[config.mk]
export PLATFORM = asap7
export DESIGN_NAME = mem_wb_buffer
export DESIGN_NICKNAME = d
export VERILOG_FILES = /design/src/rtl/mem_wb_buffer.sv
export SDC_FILE = /design/constraint.sdc
export NUM_CORES = 1
export LEC_CHECK = 0
export ABC_AREA = 1
export BUFFER_PORTS_ARGS = -buffer_cell BUFx2_ASAP7_75t_R
export CAP_MARGIN = 20
export CORE_MARGIN = 1
export CORE_UTILIZATION = 43
export CORNER = BC
export DETAILED_ROUTE_END_ITERATION = 7
export GPL_TIMING_DRIVEN = 0
export PLACE_DENSITY = 0.67
export SETUP_SLACK_MARGIN = 20.0
export SLEW_MARGIN = 15
export SYNTH_ARGS = -nofsm -noshare
export SYNTH_HDL_FRONTEND = slang
export SYNTH_SLANG_ARGS = --single-unit
[constraint.sdc]
# times in ps, capacitances in fF
create_clock -name clk -period 190 [get_ports clk]
set_input_delay 0 -clock clk [delete_from_list [all_inputs] [get_ports clk]]
set_output_delay 0 -clock clk [all_outputs]
set_load 10 [all_outputs]
[src/rtl/mem_wb_buffer.sv]
// Purpose: two-entry elastic MEM->WB pipeline register with head/skid storage and EX bypass tap.
// Latency: 1 cycle from in_fire to out_valid (empty, or one entry with head consumed same cycle).
// Backpressure: absorbs one stalled cycle in the skid entry; in_ready is a registered ~skid_valid.
//
// Ports:
//   clk, rst_n                 clock, asynchronous active-low reset
//   in_valid / in_ready        MEM-side handshake
//   in_alu_result, in_mem_data write-back mux operands captured from MEM
//   in_mem_to_reg, in_rd,      write-back select, destination register, write enable
//   in_reg_write
//   flush                      squash every held entry at the next edge
//   out_valid / out_ready      WB-side handshake, head entry only
//   out_alu_result,            head operands and select for the 64-bit write-back mux
//   out_mem_data, out_sel
//   out_rd, out_reg_write      register file write port (write enable qualified by out_valid)
//   fwd_valid/fwd_rd/fwd_data  resolved head result for the EX-stage bypass network
//   occupancy                  number of entries held (0..2)
module mem_wb_buffer #(
    parameter int DATA_W = 64,
    parameter int REG_W  = 5
) (
    input  logic              clk,
    input  logic              rst_n,

    input  logic              in_valid,
    output logic              in_ready,
    input  logic [DATA_W-1:0] in_alu_result,
    input  logic [DATA_W-1:0] in_mem_data,
    input  logic              in_mem_to_reg,
    input  logic [REG_W-1:0]  in_rd,
    input  logic              in_reg_write,

    input  logic              flush,

    output logic              out_valid,
    input  logic              out_ready,
    output logic [DATA_W-1:0] out_alu_result,
    output logic [DATA_W-1:0] out_mem_data,
    output logic              out_sel,
    output logic [REG_W-1:0]  out_rd,
    output logic              out_reg_write,

    output logic              fwd_valid,
    output logic [REG_W-1:0]  fwd_rd,
    output logic [DATA_W-1:0] fwd_data,

    output logic [1:0]        occupancy
);

    // X31 is the zero register: writes to it are architecturally discarded.
    localparam logic [REG_W-1:0] XZR = REG_W'(31);

    typedef struct packed {
        logic [DATA_W-1:0] alu;
        logic [DATA_W-1:0] mem;
        logic              sel;
        logic [REG_W-1:0]  rd;
        logic              we;
    } entry_t;

    localparam entry_t ENTRY_ZERO = '0;

    logic   h_vld;
    logic   s_vld;
    entry_t h_dat;
    entry_t s_dat;
    entry_t in_dat;
    logic   in_fire;
    logic   out_fire;

    // Data is stored unchanged for rd==XZR; only the write enable is dropped.
    always_comb begin
        in_dat     = ENTRY_ZERO;
        in_dat.alu = in_alu_result;
        in_dat.mem = in_mem_data;
        in_dat.sel = in_mem_to_reg;
        in_dat.rd  = in_rd;
        in_dat.we  = in_reg_write & (in_rd != XZR);
    end

    // Skid valid is a flop, so in_ready never combinationally depends on out_ready.
    assign in_ready = ~s_vld;
    assign in_fire  = in_valid & in_ready;
    assign out_fire = h_vld & out_ready;

    // State is the pair {h_vld, s_vld}: 00 empty, 10 one entry, 11 full.
    // Payload registers are only loaded on a capture, so the outputs stay
    // stable while the head is invalid.
    always_ff @(posedge clk or negedge rst_n) begin
        if (!rst_n) begin
            h_vld <= 1'b0;
            s_vld <= 1'b0;
            h_dat <= ENTRY_ZERO;
            s_dat <= ENTRY_ZERO;
        end else if (flush) begin
            // Any same-cycle capture is dropped; a consumed head is simply gone.
            h_vld <= 1'b0;
            s_vld <= 1'b0;
        end else begin
            case ({h_vld, s_vld})
                2'b00: begin
                    if (in_fire) begin
                        h_vld <= 1'b1;
                        h_dat <= in_dat;
                    end
                end
                2'b10: begin
                    if (in_fire && out_fire) begin
                        h_dat <= in_dat;
                    end else if (in_fire) begin
                        s_vld <= 1'b1;
                        s_dat <= in_dat;
                    end else if (out_fire) begin
                        h_vld <= 1'b0;
                    end
                end
                2'b11: begin
                    // in_ready is low here, so only a drain can happen.
                    if (out_fire) begin
                        h_dat <= s_dat;
                        s_vld <= 1'b0;
                    end
                end
                default: begin
                    // Skid without head is unreachable; recover to empty.
                    h_vld <= 1'b0;
                    s_vld <= 1'b0;
                end
            endcase
        end
    end

    assign out_valid      = h_vld;
    assign out_alu_result = h_dat.alu;
    assign out_mem_data   = h_dat.mem;
    assign out_sel        = h_dat.sel;
    assign out_rd         = h_dat.rd;
    assign out_reg_write  = h_vld & h_dat.we;

    // Bypass only from the head: the skid entry is always younger.
    assign fwd_valid = out_reg_write;
    assign fwd_rd    = h_dat.rd;
    assign fwd_data  = h_dat.sel ? h_dat.mem : h_dat.alu;

    assign occupancy = {1'b0, h_vld} + {1'b0, s_vld};

endmodule
==> results.md <==
- Final critical-path share of the clock period: 116%
- Share of the core filled with cells in the final layout: a little under three quarters
- Mapped cell area: 243 sq um
- Number of global-route vias before repair: 20,900
- Total setup violations reported at the end of the flow: 363
- Synthesis-stage register bit count: 272
- Die outline area: roughly 670 sq um
- Total global-route track usage: 13.1%
- Violated checks: negative setup slack
- Worst path setup slack after routing: -31.0 ps
- Path type of the worst min-delay path: in2reg
- Largest net degree at the start of global routing: 96
- Gpl congestion: 0.563
- Run status: complete, but fails checks
- M3 Wirelength: 4.06 mm
- Total number of H-tree levels: 1
- Port buffer count: 348
- Type of element capturing the critical path: primary output
- Detail Route Antenna Nets: 0
- Overall die height: 25.8 um
- Leak Pwr: 0.235 uW
- Synthesized area divided by synthesized cell count: 0.126 sq um
- Length of the first detailed-routing pass in iterations: 4
- Pwr per Cell Area: 29,200 nW/um^2
- Worst hold slack: 1.26 ps
- Least-Margin Pin Slew: ~310 ps
- Initial Utilization: 43.6%
- Clock root cell: BUFx8
- Insertion delay to the later sink of the worst-skew pair: 66 ps
- Die Wd: 25.8 um
- Pre-CTS setup slack: -24.1 ps
- Max cap viols: 0
- Area growth syn-to-layout: 63.0%
- First DRT Iteration DRCs: 353
- M2 wire length: 2.62 mm
- Multi-input gate area: 103 sq um
- Power after layout: 11,600 uW
- Crit path required time: ~190 ps
- Final HPWL DP: 4.76 mm
- Register Area: 103 sq um
- Worst slew margin relative to its limit: 1.78%
- Critical path type: reg2out
- Via-per-instance ratio: 6.37
- Maximum resistive drop on vdd: 9600 uV
- Average detailed-routed wire length per instance: 2.14 um
- Length of routed M4 wiring: 810 um
- Worst setup path startpoint: out_sel
- TritonCTS clock tree: done
- Crit path time final: about 220 ps
- Core Box Area: 558 sq um
- R2R Path Start: out_valid
- Nets: 3,566
- IO Count: 349
- Cell count after synthesis: 1,926
- Number of slew-limit violations in the final report: 0
- Number of standard-cell rows in the floorplan: 87
- Post-Route WL: 7.72 mm
- Number of vias after detailed routing: ~23,000
- Sequential-to-total area share from yosys stat: a little over two fifths
- Global route overflow: 0
- Post-synth cell types: 21
- Final routed DRC violation total: 0
- Total clock sinks: 272
- Yosys synthesis warning count: 1
- CP max FO: 10
- FMAX: ~4.5 GHz
- Final Skew: 4.89 ps
- Layout cell share with drive strength beyond 1: a little under half
- Reg clk slew, reported paths: roughly 13 ps
- Arrival time at the worst endpoint: 221 ps
- Critical Path Source Type: flip-flop
- Hold violation total from the final report: 0
- Fill cell total of the finished layout: roughly 2,600
- Top routing layer in use: M5
- Startpoint of the lowest-slack hold path: in_rd[4]
- Number of buffers created by CTS: 17
- First-pass GRT wire length: 11.2 mm
- RSZ-0062 raised after global routing: true
- # diodes: 0
- Buffer depth of the longest clock path: 3
## per-stage QoR
stage	TNS, ps	cell area (sq um)	cells
2_1_floorplan	-5557	260	2197
3_3_place_gp	-47883	290	2719
3_5_place_dp	-3925	291	2722
4_1_cts	-3508	375	3446
5_1_grt	-8199	397	3609
6_report	-6763	397	3609
## power by group
part           total (uW)  internal, uW  switching (uW)
combinational        6660          2650            4010
sequential           3230          2830             392
clock                1690           880             814
## critical path, cell delays in order (launching register included)
cell         delay [ps]
DFFASRHQNx1          50
BUFx6f               23
BUFx12f              20
NOR2x1               10
AO21x1               21
BUFx6f               18
## area by class of cell
class | instances | share of cell area, %
tie | 272 | 3.00
sequential | 272 | 26.0
multi-input combinational | 969 | 26.0
buffer | 272 | 9.23
inverter | 412 | 4.60
timing repair buffer | 1210 | 28.3
clock inverter | 3 | 0.136
tap | 174 | 1.28
clock buffer | 25 | 1.51
## cell usage after synthesis, drive strengths merged
library cell  count  area share [%]
OAI21           543              26
INV             412             7.4
BUF             272             8.6
DFFASRHQN       272              42
NOR2            205             7.4
AO21            198             7.1
NAND2            11            0.47
AOI21             4            0.19
AND2              2           0.072
NAND3             2            0.13
OR4               2           0.084
OR2               1           0.036
TIEHI             1           0.018
XOR2              1           0.066
## registers in the layout (all words and copies together) (netlist names)
signal,flops
s_vld,1
out_sel,1
fwd_rd,5
s_dat,135
out_alu_result,64
out_mem_data,64
h_dat,1
out_valid,1
## layout by cell type, fill, tap and decap left out, types with 6 or more instances in the layout
cell type / instances
BUFx2: 1104
OAI21x1: 543
INVx1: 402
DFFASRHQNx1: 272
TIEHIx1: 272
AO21x1: 197
NOR2x1: 176
BUFx12f: 145
BUFx6f: 144
BUFx3: 70
NOR2x2: 29
BUFx4f: 18
BUFx16f: 17
BUFx8: 8
INVx2: 7
NAND2x2: 6
## timing repair
item / CTS / global route
cloned: 50 / 17
endpoints found under the setup margin: 382 / 502
endpoints found under the hold margin: 449 / 162
hold buffers: 575 / 118
setup buffers: 71 / 29
resized for setup: 600 / 171
pin swaps: 79 / 87
## kinds of logic (layout without fill, tap and decap cells)
family                    count (synthesis)  count (layout)  share of synthesized area, %
AOI/OAI and AO/OA                       745             745                          33.3
buffers and inverters                   684            1922                          16.1
DFF                                     272             272                          42.4
and+or+nand+nor                         223             223                          8.16
other                                     1             272                        0.0180
xor gates and xnor gates                  1               1                        0.0659
## path summary, 6_finish.rpt
check / end / slack (ps) / cells after the start
min reg2reg: out_alu_result[50] / 46 / 2
max: fwd_data[27] / -31 / 5
min: s_dat[5] / 1 / 7
min in group asynchronous: s_dat[102] / 15 / 7
max reg2reg: s_dat[102] / -30 / 10
max in group asynchronous: s_dat[61] / -3 / 9
## layer usage
| metal | global-route usage (%) | vias up |
|---|---|---|
| M7 | 0 | - |
| M6 | 0 | 0 |
| M5 | 2.48 | 0 |
| M4 | 2.73 | 231 |
| M3 | 28.7 | 1555 |
| M2 | 29.8 | 12600 |
| M1 | - | 8579 |
Note: power is estimated with default switching activity, not from simulation.
